File: src/rtl/r2r_dac_pkg.sv
// r2r_dac_pkg -- shared types and constants for the R2R ladder sample player.
//   dac_state_e       : playback controller states (IDLE, PRIME, RUN)
//   MID_CODE_DEFAULT  : ladder code that parks the output at mid-scale
//   SAMPLE_W          : width of one ladder sample
package r2r_dac_pkg;

   typedef enum logic [1:0] {
      ST_IDLE  = 2'd0,
      ST_PRIME = 2'd1,
      ST_RUN   = 2'd2
   } dac_state_e;

   localparam logic [7:0] MID_CODE_DEFAULT = 8'h80;
   localparam int         SAMPLE_W         = 8;

endpackage

File: src/rtl/r2r_dac_player_if.sv
// r2r_dac_player_if -- upstream sample stream into the player.
//   s_valid : sample on s_data is valid (source -> player)
//   s_data  : unsigned 8-bit sample     (source -> player)
//   s_ready : player can take a sample  (player -> source)
// Modports: master = sample source, slave = player.
interface r2r_dac_player_if;
   import r2r_dac_pkg::*;

   logic                s_valid;
   logic [SAMPLE_W-1:0] s_data;
   logic                s_ready;

   modport master (output s_valid, output s_data, input s_ready);
   modport slave  (input s_valid, input s_data, output s_ready);

endinterface

File: src/rtl/r2r_dac_player_sync_fifo.sv
// sync_fifo -- single-clock FIFO with show-ahead read data.
//   clk, reset        : clock, synchronous active-high reset (empties FIFO)
//   wr_en, wr_data    : push request (ignored while full)
//   rd_en, rd_data    : pop request (ignored while empty); rd_data is the head
//   full, empty       : status, from pointers carrying one extra wrap bit
//   count             : occupancy, 0..DEPTH
module sync_fifo #(
   parameter int WIDTH = 8,
   parameter int DEPTH = 16,
   localparam int AW   = $clog2(DEPTH)
) (
   input  logic             clk,
   input  logic             reset,
   input  logic             wr_en,
   input  logic [WIDTH-1:0] wr_data,
   input  logic             rd_en,
   output logic [WIDTH-1:0] rd_data,
   output logic             full,
   output logic             empty,
   output logic [AW:0]      count
);

   logic [WIDTH-1:0] mem_r [DEPTH];
   logic [AW:0]      wr_ptr_r;
   logic [AW:0]      rd_ptr_r;
   logic             push_s;
   logic             pop_s;

   // The extra MSB tells a full buffer (MSBs differ) from an empty one (equal).
   assign empty   = (wr_ptr_r == rd_ptr_r);
   assign full    = (wr_ptr_r[AW] != rd_ptr_r[AW]) &&
                    (wr_ptr_r[AW-1:0] == rd_ptr_r[AW-1:0]);
   assign count   = wr_ptr_r - rd_ptr_r;
   assign rd_data = mem_r[rd_ptr_r[AW-1:0]];
   assign push_s  = wr_en && !full;
   assign pop_s   = rd_en && !empty;

   // Pointer update; both pointers wrap naturally modulo 2*DEPTH.
   always_ff @(posedge clk) begin
      if (reset) begin
         wr_ptr_r <= '0;
         rd_ptr_r <= '0;
      end else begin
         if (push_s) wr_ptr_r <= wr_ptr_r + (AW+1)'(1);
         if (pop_s)  rd_ptr_r <= rd_ptr_r + (AW+1)'(1);
      end
   end

   // Storage write; contents need no reset because pointers define validity.
   always_ff @(posedge clk) begin
      if (push_s) mem_r[wr_ptr_r[AW-1:0]] <= wr_data;
   end

endmodule

File: src/rtl/r2r_dac_player.sv
// r2r_dac_player -- buffers upstream samples and replays them onto an 8-bit
// R2R ladder at a programmable rate.
//   clk, reset     : clock, synchronous active-high reset
//   dac_en         : playback enable
//   rate_div       : sample period minus one, in clk cycles (latched on PRIME->RUN)
//   s_if (slave)   : s_valid / s_data / s_ready sample stream
//   R2R_outputs    : registered ladder code (MID_CODE when idle)
//   sample_strobe  : one-cycle pulse in the cycle R2R_outputs takes a new sample
//   underrun       : one-cycle pulse after a sample tick found the buffer empty
//   underrun_count : saturating underrun total, only when R2R_DAC_UNDERRUN_COUNT_EN
//                    is defined
module r2r_dac_player
   import r2r_dac_pkg::*;
#(
   parameter int         FIFO_DEPTH = 16,
   parameter logic [7:0] MID_CODE   = MID_CODE_DEFAULT
) (
   input  logic        clk,
   input  logic        reset,
   input  logic        dac_en,
   input  logic [15:0] rate_div,
   r2r_dac_player_if.slave s_if,
   output logic [7:0]  R2R_outputs,
   output logic        sample_strobe,
   output logic        underrun
`ifdef R2R_DAC_UNDERRUN_COUNT_EN
   ,
   output logic [15:0] underrun_count
`endif
);

   localparam int CNT_W = $clog2(FIFO_DEPTH) + 1;

   dac_state_e          state_r;
   dac_state_e          state_next_s;
   logic [15:0]         divider_r;
   logic [15:0]         rate_lat_r;
   logic                tick_s;
   logic                wr_en_s;
   logic                rd_en_s;
   logic                fifo_full_s;
   logic                fifo_empty_s;
   logic [CNT_W-1:0]    fifo_count_s;
   logic [SAMPLE_W-1:0] fifo_head_s;

   assign s_if.s_ready = !fifo_full_s;
   assign wr_en_s      = s_if.s_valid && !fifo_full_s;
   // A write landing in the tick cycle is not visible yet, so an empty FIFO underruns.
   assign rd_en_s      = tick_s && !fifo_empty_s;

   sync_fifo #(
      .WIDTH (SAMPLE_W),
      .DEPTH (FIFO_DEPTH)
   ) u_fifo (
      .clk     (clk),
      .reset   (reset),
      .wr_en   (wr_en_s),
      .wr_data (s_if.s_data),
      .rd_en   (rd_en_s),
      .rd_data (fifo_head_s),
      .full    (fifo_full_s),
      .empty   (fifo_empty_s),
      .count   (fifo_count_s)
   );

   // Controller state register.
   always_ff @(posedge clk) begin
      if (reset) state_r <= ST_IDLE;
      else       state_r <= state_next_s;
   end

   // Next-state and sample tick; dropping dac_en wins over every other event.
   always_comb begin
      state_next_s = state_r;
      tick_s       = 1'b0;
      case (state_r)
         ST_IDLE: begin
            if (dac_en) state_next_s = ST_PRIME;
            else        state_next_s = ST_IDLE;
         end
         ST_PRIME: begin
            if (!dac_en)                                        state_next_s = ST_IDLE;
            else if (fifo_count_s >= CNT_W'(FIFO_DEPTH / 2))    state_next_s = ST_RUN;
            else                                                state_next_s = ST_PRIME;
         end
         ST_RUN: begin
            if (!dac_en) begin
               state_next_s = ST_IDLE;
            end else begin
               state_next_s = ST_RUN;
               tick_s       = (divider_r == rate_lat_r);
            end
         end
         default: begin
            state_next_s = ST_IDLE;
         end
      endcase
   end

   // Rate divider and playback outputs.
   always_ff @(posedge clk) begin
      if (reset) begin
         divider_r     <= 16'd0;
         rate_lat_r    <= 16'd0;
         R2R_outputs   <= MID_CODE;
         sample_strobe <= 1'b0;
         underrun      <= 1'b0;
      end else begin
         sample_strobe <= rd_en_s;
         underrun      <= tick_s && fifo_empty_s;
         // Divider only counts while staying in RUN, so RUN always starts from 0.
         if (state_r == ST_RUN && state_next_s == ST_RUN)
            divider_r <= tick_s ? 16'd0 : divider_r + 16'd1;
         else
            divider_r <= 16'd0;
         if (state_r == ST_PRIME && state_next_s == ST_RUN)
            rate_lat_r <= rate_div;
         if (state_next_s == ST_IDLE)
            R2R_outputs <= MID_CODE;
         else if (rd_en_s)
            R2R_outputs <= fifo_head_s;
      end
   end

`ifdef R2R_DAC_UNDERRUN_COUNT_EN
   // Saturating underrun counter, cleared only by reset.
   always_ff @(posedge clk) begin
      if (reset)
         underrun_count <= 16'd0;
      else if (tick_s && fifo_empty_s && underrun_count != 16'hFFFF)
         underrun_count <= underrun_count + 16'd1;
   end
`endif

endmodule

File: src/flat_wrapper.sv
// flat-port wrapper written by rule: the top's interface ports become plain ports
module r2r_dac_player_flat import r2r_dac_pkg::*;
#(
   parameter int         FIFO_DEPTH = 16,
   parameter logic [7:0] MID_CODE   = MID_CODE_DEFAULT
)
  (clk, reset, dac_en, rate_div, R2R_outputs, sample_strobe, underrun, s_if_s_valid, s_if_s_data, s_if_s_ready);
  r2r_dac_player_if s_if_i ();
  input  logic clk;
  input  logic reset;
  input  logic dac_en;
  input  logic [15:0] rate_div;
  output logic [7:0] R2R_outputs;
  output logic sample_strobe;
  output logic underrun;
  input wire logic [$bits(s_if_i.s_valid)-1:0] s_if_s_valid;
  input wire logic [$bits(s_if_i.s_data)-1:0] s_if_s_data;
  output wire logic [$bits(s_if_i.s_ready)-1:0] s_if_s_ready;
  assign s_if_i.s_valid = s_if_s_valid;
  assign s_if_i.s_data = s_if_s_data;
  assign s_if_s_ready = s_if_i.s_ready;
  r2r_dac_player #(.FIFO_DEPTH(FIFO_DEPTH), .MID_CODE(MID_CODE)) u_core (.clk(clk), .reset(reset), .dac_en(dac_en), .rate_div(rate_div), .s_if(s_if_i), .R2R_outputs(R2R_outputs), .sample_strobe(sample_strobe), .underrun(underrun));
endmodule
File: config.mk
export PLATFORM = asap7
export DESIGN_NAME = r2r_dac_player_flat
export DESIGN_NICKNAME = d
export VERILOG_FILES = /design/src/rtl/r2r_dac_pkg.sv /design/src/rtl/r2r_dac_player_if.sv /design/src/rtl/r2r_dac_player_sync_fifo.sv /design/src/rtl/r2r_dac_player.sv /design/src/flat_wrapper.sv
export SDC_FILE = /design/constraint.sdc
export NUM_CORES = 1
export LEC_CHECK = 0
export BUFFER_PORTS_ARGS = -buffer_cell BUFx2_ASAP7_75t_R
export CORE_AREA = 2 2 14 26
export CORNER = BC
export CTS_BUF_LIST = BUFx8_ASAP7_75t_R BUFx16f_ASAP7_75t_R
export CTS_CLUSTER_DIAMETER = 15
export DETAILED_ROUTE_END_ITERATION = 8
export DIE_AREA = 0 0 16 28
export PLACE_DENSITY = 0.7
export SYNTH_ARGS = -nofsm -noshare
export SYNTH_HDL_FRONTEND = slang
export SYNTH_SLANG_ARGS = --single-unit
File: constraint.sdc
# times in ps, capacitances in fF
create_clock -name clk -period 510 [get_ports clk]
set_input_delay 51 -clock clk [delete_from_list [all_inputs] [get_ports clk]]
set_output_delay 51 -clock clk [all_outputs]
set_load 5 [all_outputs]
---- Word-level counts from Yosys, hierarchy flattened ----
Memory sizes are Yosys's and may differ from the RTL's. A register that Yosys moved wholly into a read port is not among the register bits.
Cells that the tools add are included.
Widths: inputs -> output; s select.
word-level totals
  flip-flop bits (word level) ............. 46
  memories ................................ 1
  output and inout bits ................... 11
  input bits .............................. 28
  word-level logic and storage cells ...... 44
  bits in writable memories ............... 128
operators by class
  $add $sub $neg .......................... 4
  reduce and logical (&&, ||, !) cells .... 14
  eq/ne operators ......................... 7
  mux-type cells .......................... 9
  bitwise logic cells ..................... 1
  $lt $le $gt $ge ......................... 1
memory list
  name                 depth  bits a word  read ports  clocked after memory_dff  write ports  line                            text
  u_core.u_fifo.mem_r  16     8            1           1                         1            r2r_dac_player_sync_fifo.sv:23  logic [WIDTH-1:0] mem_r [DEPTH];
operators by type and width
  cell                   number
  $add 16x1->16 const B  1
  $eq 16x16->1           1
  $add 5x1->5 const B    2
  $logic_and 1x1->1      8
  $mux 2                 3
  $pmux 2 s3             1
  $eq 5x5->1             1
  $ge 5x4->1 const B     1
  $mux 1                 5
  $sub 5x5->5            1
  $eq 2x2->1 const B     2
  $eq 4x4->1             1
  $logic_not 2->1        2
  $reduce_or 3->1        1
  $eq 2x1->1 const B     1
  $logic_not 1->1        2
  $reduce_or 2->1        1
  $ne 1x1->1             1
  $not 1->1              1

---- Logic depth before layout (Yosys ltp) ----
Gate-level depths: netlist of the first run.
  word-level depth ........................ 9
  depth in mapped cells ................... 11
  gate-level depth less buffers ........... 7

---- Cells and area by module ----
A second synthesis of the first run with hierarchy kept.
unflattened totals
  cells, all modules ...................... 1,053
  area, all modules ....................... 132.139 um^2
modules (own cells, without submodules)
  module          seq. area each (um^2)  instances  cells each  area each (um^2)
  sync_fifo       41.407                 1          842         102.133
  r2r_dac_player  12.830                 1          211         30.006

---- Least setup slack after synthesis of the first run ----
OpenSTA, ideal clock, no wires.
  path kind ............................... reg2reg
  start ................................... register u_core.divider_r[0]
  end ..................................... register u_core.divider_r[15]
  path buffers ............................ 0
  clock period less this slack ............ 270.0 ps
  cell stages (with the launch flop) ...... 8
  arrival ................................. 255.1 ps
  slack ................................... 240.0 ps
  setup time .............................. 14.9 ps
  required time ........................... 495.1 ps
  cell sequence ........................... DFFHQNx1 > OR5x1 > OR3x2 > OR5x1 > OR3x2 > OR3x2 > XOR2x2 > AND2x4
on the way
  word-level cells in the longest chain between the ends .. 4
  elaborated cells between the ends (all ways) .. 5
  classes of those cells .................. add/sub (1); eq/ne (1); mux (2); reduce/logical (1)
RTL lines
  item                                                                   line                   text
  start: declaration                                                     r2r_dac_player.sv:36   logic [15:0] divider_r;
  start signal: assignment                                               r2r_dac_player.sv:113  divider_r <= tick_s ? 16'd0 : divider_r + 16'd1;
  parallel branches: the longest is 4 deep, another holds $add 16x1->16  n/a
Several ways; the timed one is not identified.
A chain may end at the register's enable or synchronous reset.

---- Worst setup path after layout of the first run ----
  start ................................... register u_core.u_fifo.rd_ptr_r[0]
  end ..................................... register u_core.R2R_outputs[4], read port of u_core.u_fifo.mem_r
on the way
  word-level cells in the longest chain between the ends .. 7
  elaborated cells between the ends (all ways) .. 10
  classes of those cells .................. add/sub (1); order compare (1); eq/ne (1); mux (3); reduce/logical (4)
RTL lines
  item                              line                            text
  start: declaration                r2r_dac_player_sync_fifo.sv:25  logic [AW:0] rd_ptr_r;
  start signal: assignment          r2r_dac_player_sync_fifo.sv:45  if (pop_s) rd_ptr_r <= rd_ptr_r + (AW+1)'(1);
  $sub 5x5->5                       r2r_dac_player_sync_fifo.sv:33  assign count = wr_ptr_r - rd_ptr_r;
  $ge 5x4->1                        r2r_dac_player.sv:83            else if (fifo_count_s >= CNT_W'(FIFO_DEPTH / 2)) state_next_s = ST_RUN;
  $mux 2                            r2r_dac_player.sv:83
  $mux 2                            r2r_dac_player.sv:82            if (!dac_en) state_next_s = ST_IDLE;
  $pmux 2 s3                        r2r_dac_player.sv:76            case (state_r)
  $logic_not 2->1                   r2r_dac_player.sv:118           if (state_next_s == ST_IDLE)
  $reduce_or 2->1 (no source line)  n/a
  end: declaration                  r2r_dac_player.sv:23            output logic [7:0] R2R_outputs,
Several ways; a longest one is shown, not always the timed one.

==> results of run 1 <==
==> power by group through the flow <==
| stage | logic (mW) | clock network [mW] | registers [mW] |
|---|---|---|---|
| after global routing | 0.202 | 0.647 | 0.684 |
| after detailed placement | 0.190 | 0 | 0.697 |
| after CTS | 0.191 | 0.632 | 0.681 |
| final | 0.192 | 0.626 | 0.680 |
| after floorplan | 0.175 | 0 | 0.692 |
| after global placement | 0.189 | 0 | 0.697 |
==> critical path, stage by stage, from the launching register on <==
cell and delay, ps:
DFFHQNx2_ASAP7_75t_R 89, BUFx3_ASAP7_75t_R 49, OA211x2_ASAP7_75t_R 81, OR3x1_ASAP7_75t_R 22, AND3x1_ASAP7_75t_R 13, OR3x1_ASAP7_75t_R 21
AND3x1_ASAP7_75t_R 13
==> cells by family (layout without fill, tap and decap cells) <==
logic type / count (synthesis) / count (layout) / synth area share (%)
AND/OR/NAND/NOR: 376 / 376 / 26.84
buffers and inverters: 188 / 177 / 8.898
XOR/XNOR: 25 / 25 / 3.190
AO/OA/AOI/OAI: 231 / 231 / 18.84
flip-flops: 182 / 182 / 42.23
==> how the worst min path moves through the flow <==
| stage | startpoint | endpoint | cells after the start |
|---|---|---|---|
| global placement | u_core.R2R_outputs[0] | u_core.R2R_outputs[0] | 2 |
| finish | reset | u_core.sample_strobe | 2 |
| CTS | reset | u_core.sample_strobe | 2 |
| detailed placement | u_core.u_fifo.mem_r[7][3] | u_core.u_fifo.mem_r[7][3] | 2 |
| global route | reset | u_core.sample_strobe | 2 |
| floorplan | u_core.R2R_outputs[0] | u_core.R2R_outputs[0] | 2 |
==> Yosys cell counts, drive strengths merged <==
master | n | area, um2
AND2 | 14 | 1.283
AND3 | 49 | 4.287
AND4 | 6 | 0.6269
AND5 | 1 | 0.2916
AO21 | 98 | 8.573
AO22 | 1 | 0.1312
AO221 | 2 | 0.3062
AOI21 | 3 | 0.3499
BUF | 83 | 6.576
DFFHQN | 182 | 53.07
INV | 105 | 4.607
NAND2 | 119 | 10.47
NOR2 | 100 | 8.748
OA21 | 36 | 3.674
OA211 | 84 | 9.798
OAI21 | 6 | 0.6998
OAI22 | 1 | 0.1458
OR2 | 8 | 0.8165
OR3 | 72 | 6.430
OR4 | 2 | 0.2041
OR5 | 5 | 0.5832
XNOR2 | 7 | 1.123
XOR2 | 18 | 2.887
==> through the flow <==
stage / util (%) / setup slack [ps]
6_report: 47.59 / 137.6
5_1_grt: 47.59 / 147.5
4_1_cts: 47.59 / 169.1
3_5_place_dp: 44.86 / 165.3
3_3_place_gp: 44.86 / 168.4
2_1_floorplan: - / 240.0
==> flip-flops by register name (all words and copies together) (netlist names) <==
signal and flops:
u_core.divider_r 16, u_core.R2R_outputs 8, u_core.u_fifo.mem_r 128, u_core.u_fifo.wr_ptr_r 5, u_core.underrun 1, u_core.u_fifo.rd_ptr_r 5
u_core.rate_lat_r 16, u_core.state_r 2, u_core.sample_strobe 1
==> cell type report <==
cell class / instances / area, um2
fillers: 1434 / 148.6
multi-input cells: 632 / 61.43
flip-flops and latches: 182 / 53.09
clock buffers: 21 / 6.590
well taps: 176 / 5.132
inverters: 105 / 4.607
repair buffers: 40 / 2.945
clock inverters: 11 / 1.166
==> layer usage <==
layer,up-vias,part of all wire [%],track usage [%]
M7,-,0,0
M6,0,0,0
M5,0,1.9,1.699
M4,38,6.7,1.895
M3,333,56,15.50
M2,4427,35,13.03
M1,3257,-,-
==> layout by cell type, fill, tap and decap left out, drive strengths merged <==
master / synthesis / routed
OR2: 8 / 8
NAND2: 119 / 119
AO21: 98 / 98
AO221: 2 / 2
OA21: 36 / 36
AND2: 14 / 14
CKINVDC: 0 / 1
AND5: 1 / 1
XNOR2: 7 / 7
OR5: 5 / 5
DFFHQN: 182 / 182
OR4: 2 / 2
XOR2: 18 / 18
AOI21: 3 / 3
AND4: 6 / 6
NOR2: 100 / 100
BUF: 83 / 61
AO22: 1 / 1
AND3: 49 / 49
OAI22: 1 / 1
OA211: 84 / 84
OAI21: 6 / 6
INV: 105 / 115
OR3: 72 / 72
==> load_flow_metrics.sql, run 1 <==
INSERT INTO impl_metrics (metric_group, metric, value, unit) VALUES
('timing', 'rsz0062_at_grt', 'no', ''),
('global_routing', 'pin_count_of_the_biggest_net_entering_global_routing', '72', ''),
('clocking', 'clock_tree_buffer_depth', '2', ''),
('worst_setup_path', 'worstRegToRegCells', '6', ''),
('min_path', 'hold_path_class', 'in -> reg', ''),
('route', 'route.vias.total', '8055', ''),
('power', 'power.total', '1.498', 'mW'),
('power', 'switching_share', '24.41', '%'),
('floorplan', 'core-area', '283.6', 'um2'),
('clocking', 'clock_latency', '61', 'ps'),
('power', 'internal_power', '1.133', 'mW'),
('worst_setup_path', 'critical_path_arrival', '425', 'ps'),
('route', 'route.m3.wl', '1391', 'um'),
('power', 'p_comb_share', '12.8', '%'),
('route', 'routedWlPerCell', '2.128', 'um'),
('power', 'power.net_switching', '0.3658', 'mW'),
('timing', 'report.final.setup_viol', '0', ''),
('timing', 'tcrit_tclk_final', '73.02', '%'),
('synthesis', 'yosys_register_bits', '182', ''),
('synthesis', 'syn_nets', '1030', ''),
('placement', 'placed_area', '127.2', 'um2'),
('worst_setup_path', 'crit_path_end', 'u_core.R2R_outputs[4]', ''),
('placement', 'post-place-cells', '1135', ''),
('final_layout', 'layoutNonFillerInstCount', '1167', ''),
('clocking', 'h_tree_depth_reported_by_cts', '4', ''),
('flow_run', 'drv.max_cap_violation_count', '0', ''),
('route', 'final_wirelength', '2483', 'um'),
('floorplan', 'start_util', '44.32', '%'),
('worst_setup_path', 'setup.worst_path.class', 'reg -> reg', ''),
('floorplan', 'fp.dieArea', '448.0', 'um2'),
('timing', 'final.hold.worst_slack', '5.447', 'ps'),
('final_layout', 'insertedDiodeCount', '0', ''),
('route', 'antenna_violating_nets_left', '0', ''),
('timing', 'maximum_clock_frequency', '2.685', 'GHz'),
('final_layout', 'final_area', '135.0', 'um2'),
('timing', 'max-slew-margin-rel', '20.33', '%'),
('route', 'drt_iter0_markers', '220', ''),
('final_layout', 'syn_to_final_growth', '7.377', '%'),
('worst_setup_path', 'worstPathRequired', '563', 'ps'),
('synthesis', 'yosysUniqueCellTypes', '33', ''),
('global_routing', 'via_count_of_the_first_global_routing_pass', '7255', ''),
('worst_setup_path', 'worst_setup_path_startpoint', 'u_core.u_fifo.rd_ptr_r[0]', ''),
('clocking', 'clock_sinks', '182', ''),
('global_routing', 'wire_length_of_the_first_global_routing_pass', '3837', 'um'),
('timing', 'final_max_slew_viol_count', '0', ''),
('floorplan', 'fp.dieH', '28', 'um'),
('floorplan', 'die_w', '16', 'um'),
('clocking', 'tritoncts', 'built', ''),
('global_routing', 'grt_usage', '6.711', '%'),
('clocking', 'post-cts-setup-buffers', '0', ''),
('route', 'm4_length', '166', 'um'),
('floorplan', 'io_count', '39', ''),
('synthesis', 'synthCells', '1002', ''),
('final_layout', 'post_route_cells_drive_above_1_share', '25.13', '%'),
('clocking', 'cts_inserted_buffers', '17', ''),
('worst_setup_path', 'category_of_the_worst_setup_path_launch_point', 'flop', ''),
('clocking', 'cts.repair.resized', '0', ''),
('synthesis', 'synth.cell_area', '125.7', 'um2'),
('timing', 'fin_tns_setup', '0', 'ps'),
('worst_setup_path', 'rrSetupSlack', '138', 'ps'),
('floorplan', 'fp-row-count', '88', ''),
('worst_setup_path', 'worst_setup_path_end_kind', 'flop', ''),
('power', 'cellPowerDensity', '11100', 'nW/um2'),
('timing', 'clock-skew-final', '6.697', 'ps'),
('power', 'p_clk_share', '41.8', '%'),
('power', 'seq_power_share', '45.4', '%'),
('synthesis', 'syn_avg_cell_area', '0.1254', 'um2'),
('placement', 'place.gp.congestion', '0.5913', ''),
('final_layout', 'final_net_count', '1006', ''),
('outcome', 'outcome', 'complete, no violations', ''),
('timing', 'final_min_period', '372.4', 'ps');
Power figures use the tool's default switching activity.
==> inputs of run 2 (changes only) <==
ABC_AREA = 1   (was not set)
CORE_AREA = 2 2 15.2 28.4   (was 2 2 14 26)
DIE_AREA = 0 0 17.2 30.4   (was 0 0 16 28)
clock period = 363 ps   (was 510 ps; I/O delays follow)
==> load_flow_metrics.sql, run 2 <==
INSERT INTO impl_metrics (metric_group, metric, value, unit) VALUES
('worst_setup_path', 'rrSetupSlack', '70', 'ps'),
('clocking', 'clock_latency', '62', 'ps'),
('timing', 'max-slew-margin-rel', '39.35', '%'),
('placement', 'dp_hpwl', '2205', 'um'),
('global_routing', 'globalRoute.totalOverflow', '0', ''),
('synthesis', 'yosysWarnings', '1', ''),
('final_layout', 'largest_reg_flops', '128', ''),
('floorplan', 'core-area', '343.7', 'um2'),
('synthesis', 'seq_area_frac_synth', '34.67', '%'),
('timing', 'fin_tns_setup', '0', 'ps'),
('final_layout', 'seqCellArea', '53.09', 'um2'),
('clocking', 'h_tree_depth_reported_by_cts', '4', ''),
('placement', 'post-place-cells', '1425', ''),
('floorplan', 'start_util', '44.55', '%'),
('global_routing', 'wire_length_of_the_first_global_routing_pass', '4654', 'um'),
('placement', 'place.gp.congestion', '0.6201', ''),
('floorplan', 'fp.dieArea', '522.9', 'um2'),
('flow_run', 'drv.max_cap_violation_count', '0', ''),
('worst_setup_path', 'critical_path.max_fanout', '17', ''),
('timing', 'timing_hold_violations_final', '0', ''),
('route', 'route.vias.total', '9405', ''),
('route', 'final_wirelength', '2958', 'um'),
('route', 'antenna_violating_nets_left', '0', ''),
('power', 'ir_worst_vdd', '4.867', 'mV'),
('clocking', 'tritoncts', 'built', ''),
('synthesis', 'synthCells', '1248', ''),
('worst_setup_path', 'worstRegToRegCells', '8', ''),
('route', 'route.detailed.drc', '0', ''),
('synthesis', 'syn_avg_cell_area', '0.1227', 'um2'),
('worst_setup_path', 'crit_path_cell_chain', 'XNOR2x2 -> NAND2x1 -> NOR2x2 -> AO21x1 -> NOR2x2 -> NAND2x2 -> NAND2x1 -> OAI21x1', ''),
('floorplan', 'die_w', '17.20', 'um'),
('synthesis', 'yosys_register_bits', '182', ''),
('timing', 'clock-skew-final', '7.350', 'ps'),
('final_layout', 'post_route_cells_drive_above_1_share', '15.84', '%'),
('floorplan', 'fp-row-count', '97', ''),
('synthesis', 'synth_commonest_cells', 'NAND2x1_ASAP7_75t_R, OAI21x1_ASAP7_75t_R, INVx1_ASAP7_75t_R, DFFHQNx1_ASAP7_75t_R, NOR2x1_ASAP7_75t_R', ''),
('timing', 'final.hold.worst_slack', '1.581', 'ps'),
('timing', 'maximum_clock_frequency', '3.415', 'GHz'),
('final_layout', 'final_common_cell', 'NAND2x1_ASAP7_75t_R', ''),
('clocking', 'cts_inserted_buffers', '17', ''),
('global_routing', 'pin_count_of_the_biggest_net_entering_global_routing', '59', ''),
('timing', 'final_min_period', '292.9', 'ps'),
('final_layout', 'fillerInstances', '1795', ''),
('min_path', 'hold_path_class', 'in -> reg', ''),
('global_routing', 'grt_usage', '6.979', '%'),
('worst_setup_path', 'category_of_the_worst_setup_path_launch_point', 'flop', ''),
('route', 'dr.pass1.iters', '4', ''),
('power', 'cellPowerDensity', '12010', 'nW/um2'),
('worst_setup_path', 'critical_path_arrival', '337', 'ps'),
('clocking', 'clock_sinks', '182', ''),
('timing', 'worst_slack', '70.14', 'ps'),
('synthesis', 'library_cell_occupying_the_most_area_in_the_post_synthesis_netlist', 'DFFHQNx1_ASAP7_75t_R', ''),
('route', 'drt_iter0_markers', '114', ''),
('final_layout', 'syn_to_final_growth', '8.524', '%'),
('floorplan', 'fp.dieH', '30.40', 'um'),
('synthesis', 'cell_with_the_most_instances_after_synthesis', 'NAND2x1_ASAP7_75t_R', ''),
('synthesis', 'synth.cell_area', '153.1', 'um2'),
('timing', 'final_max_slew_viol_count', '0', ''),
('worst_setup_path', 'crit_path_top_delay_cell', 'DFFHQNx1_ASAP7_75t_R', ''),
('synthesis', 'synth_top_cells_by_area', 'DFFHQNx1_ASAP7_75t_R, OAI21x1_ASAP7_75t_R, NAND2x1_ASAP7_75t_R, NOR2x1_ASAP7_75t_R, INVx1_ASAP7_75t_R', ''),
('outcome', 'outcome', 'complete, no violations', ''),
('timing', 'timing_worst_slew_pin_value', '194.1', 'ps'),
('final_layout', 'insertedDiodeCount', '0', ''),
('route', 'routedWlPerCell', '1.996', 'um'),
('worst_setup_path', 'cp_slowest_stage_delay', '65', 'ps'),
('clocking', 'clockRootBuffer', 'BUFx8_ASAP7_75t_R', ''),
('global_routing', 'via_count_of_the_first_global_routing_pass', '9072', ''),
('clocking', 'clock_tree_buffer_depth', '2', ''),
('final_layout', 'final_net_count', '1303', ''),
('final_layout', 'multiInputGateArea', '84.21', 'um2'),
('worst_setup_path', 'rr_startpoint', 'u_core.u_fifo.rd_ptr_r[1]', ''),
('placement', 'preCtsSetupSlack', '71.35', 'ps'),
('worst_setup_path', 'worstPathRequired', '407', 'ps'),
('synthesis', 'yosysUniqueCellTypes', '31', ''),
('floorplan', 'io_count', '39', ''),
('timing', 'tcrit_tclk_final', '80.68', '%'),
('synthesis', 'dominantRegCellSynth', 'DFFHQNx1_ASAP7_75t_R', ''),
('final_layout', 'layout_common_cells', 'NAND2x1_ASAP7_75t_R, OAI21x1_ASAP7_75t_R, INVx1_ASAP7_75t_R, DFFHQNx1_ASAP7_75t_R, NOR2x1_ASAP7_75t_R', ''),
('worst_setup_path', 'setup.worst_path.class', 'reg -> reg', ''),
('synthesis', 'syn_nets', '1276', ''),
('placement', 'placement.io_buffers', '38', ''),
('clocking', 'clk_pin_slew', '16', 'ps'),
('timing', 'rsz0062_at_grt', 'no', ''),
('worst_setup_path', 'crit-reg2reg-capture', 'u_core.u_fifo.mem_r[15][2]', ''),
('synthesis', 'synth_largest_type_area_fraction', '34.67', '%'),
('worst_setup_path', 'worst_setup_path_startpoint', 'u_core.u_fifo.rd_ptr_r[1]', ''),
('worst_setup_path', 'worst_setup_path_end_kind', 'flop', ''),
('timing', 'report.final.setup_viol', '0', ''),
('final_layout', 'layoutNonFillerInstCount', '1482', ''),
('power', 'leakagePower', '104.8', 'nW'),
('synthesis', 'postSynth.asyncResetShare', '0', '%'),
('worst_setup_path', 'crit_path_end', 'u_core.u_fifo.mem_r[15][2]', ''),
('route', 'viasPerCell', '6.346', '');
==> run 2: cell types whose count changed in the layout (fill, tap and decap cells not counted), moves of 11 or more <==
| cell | before | now |
|---|---|---|
| NAND3x1_ASAP7_75t_R | 0 | 11 |
| INVx1_ASAP7_75t_R | 105 | 201 |
| OAI21x1_ASAP7_75t_R | 6 | 206 |
| OR3x1_ASAP7_75t_R | 67 | 0 |
| NOR2x1_ASAP7_75t_R | 100 | 119 |
| OA21x2_ASAP7_75t_R | 36 | 17 |
| AOI21x1_ASAP7_75t_R | 3 | 48 |
| NAND2x2_ASAP7_75t_R | 1 | 25 |
| BUFx2_ASAP7_75t_R | 38 | 63 |
| NAND2x1_ASAP7_75t_R | 118 | 225 |
| AO21x1_ASAP7_75t_R | 98 | 60 |
| AND3x1_ASAP7_75t_R | 49 | 5 |
| OA211x2_ASAP7_75t_R | 84 | 0 |
==> run 2: worst max-delay path, delay by kind of cell (launching register included) <==
family          cells  cell delay, ps
compound gates      2              49
simple gates        5             121
flops               1              65
xor+xnor            1              30
==> run 2: metal layers <==
| metal | share of wire [%] | wire [um] | GRT usage [%] | vias up |
|---|---|---|---|---|
| M5 | 1.8 | 52 | 1.648 | 0 |
| M3 | 59 | 1753 | 17.22 | 251 |
| M1 | - | - | - | 3928 |
| M2 | 34 | 1013 | 12.76 | 5192 |
| M7 | 0 | 0 | 0 | - |
| M6 | 0 | 0 | 0 | 0 |
| M4 | 4.7 | 139 | 1.540 | 34 |
==> run 2: kinds of logic after synthesis <==
family                 count (synthesis)  share of synthesized area (%)
XOR/XNOR                              36                          3.790
buffers and inverters                269                          10.32
flip-flops                           182                          34.67
AND/OR/NAND/NOR                      421                          26.45
AO/OA/AOI/OAI                        340                          24.77
==> run 2: what timing repair did <==
action,CTS,global route
setup buffers,0,0
hold buffers,24,1
endpoints found under the setup margin,0,0
endpoints found under the hold margin,21,1
resized for setup,0,0
==> run 2: cell type report <==
| type | instances | area share [%] |
|---|---|---|
| clock buffers | 20 | 3.686 |
| clock inverters | 12 | 1.501 |
| inverters | 202 | 5.336 |
| multi-input cells | 797 | 50.69 |
| flip-flops and latches | 182 | 31.95 |
| well taps | 194 | 3.405 |
| repair buffers | 75 | 3.431 |
==> run 2: report_power, final <==
part	total, mW	internal [mW]	switching (mW)
clock network	0.868	0.508	0.360
logic	0.256	0.0970	0.159
registers	0.871	0.850	0.0213
==> run 2: how the worst min path moves through the flow <==
stage / start / end / slack, ps / depth (start not counted)
2_1_floorplan: rate_div[10] / u_core.rate_lat_r[10] / 41 / 2
3_3_place_gp: u_core.u_fifo.mem_r[12][4] / u_core.u_fifo.mem_r[12][4] / 46 / 3
3_5_place_dp: u_core.u_fifo.mem_r[12][4] / u_core.u_fifo.mem_r[12][4] / 46 / 3
4_1_cts: rate_div[2] / u_core.rate_lat_r[2] / 2 / 4
5_1_grt: rate_div[4] / u_core.rate_lat_r[4] / 0.4 / 4
6_report: rate_div[3] / u_core.rate_lat_r[3] / 2 / 4
==> run 2: per-stage QoR <==
stage | util (%) | total power, mW | area, um2
floorplan | - | 1.121 | 153.1
global placement | 45.31 | 1.142 | 155.7
detailed placement | 45.31 | 1.146 | 155.7
CTS | 48.32 | 2.008 | 166.1
global route | 48.34 | 2.043 | 166.1
finish | 48.34 | 1.996 | 166.1
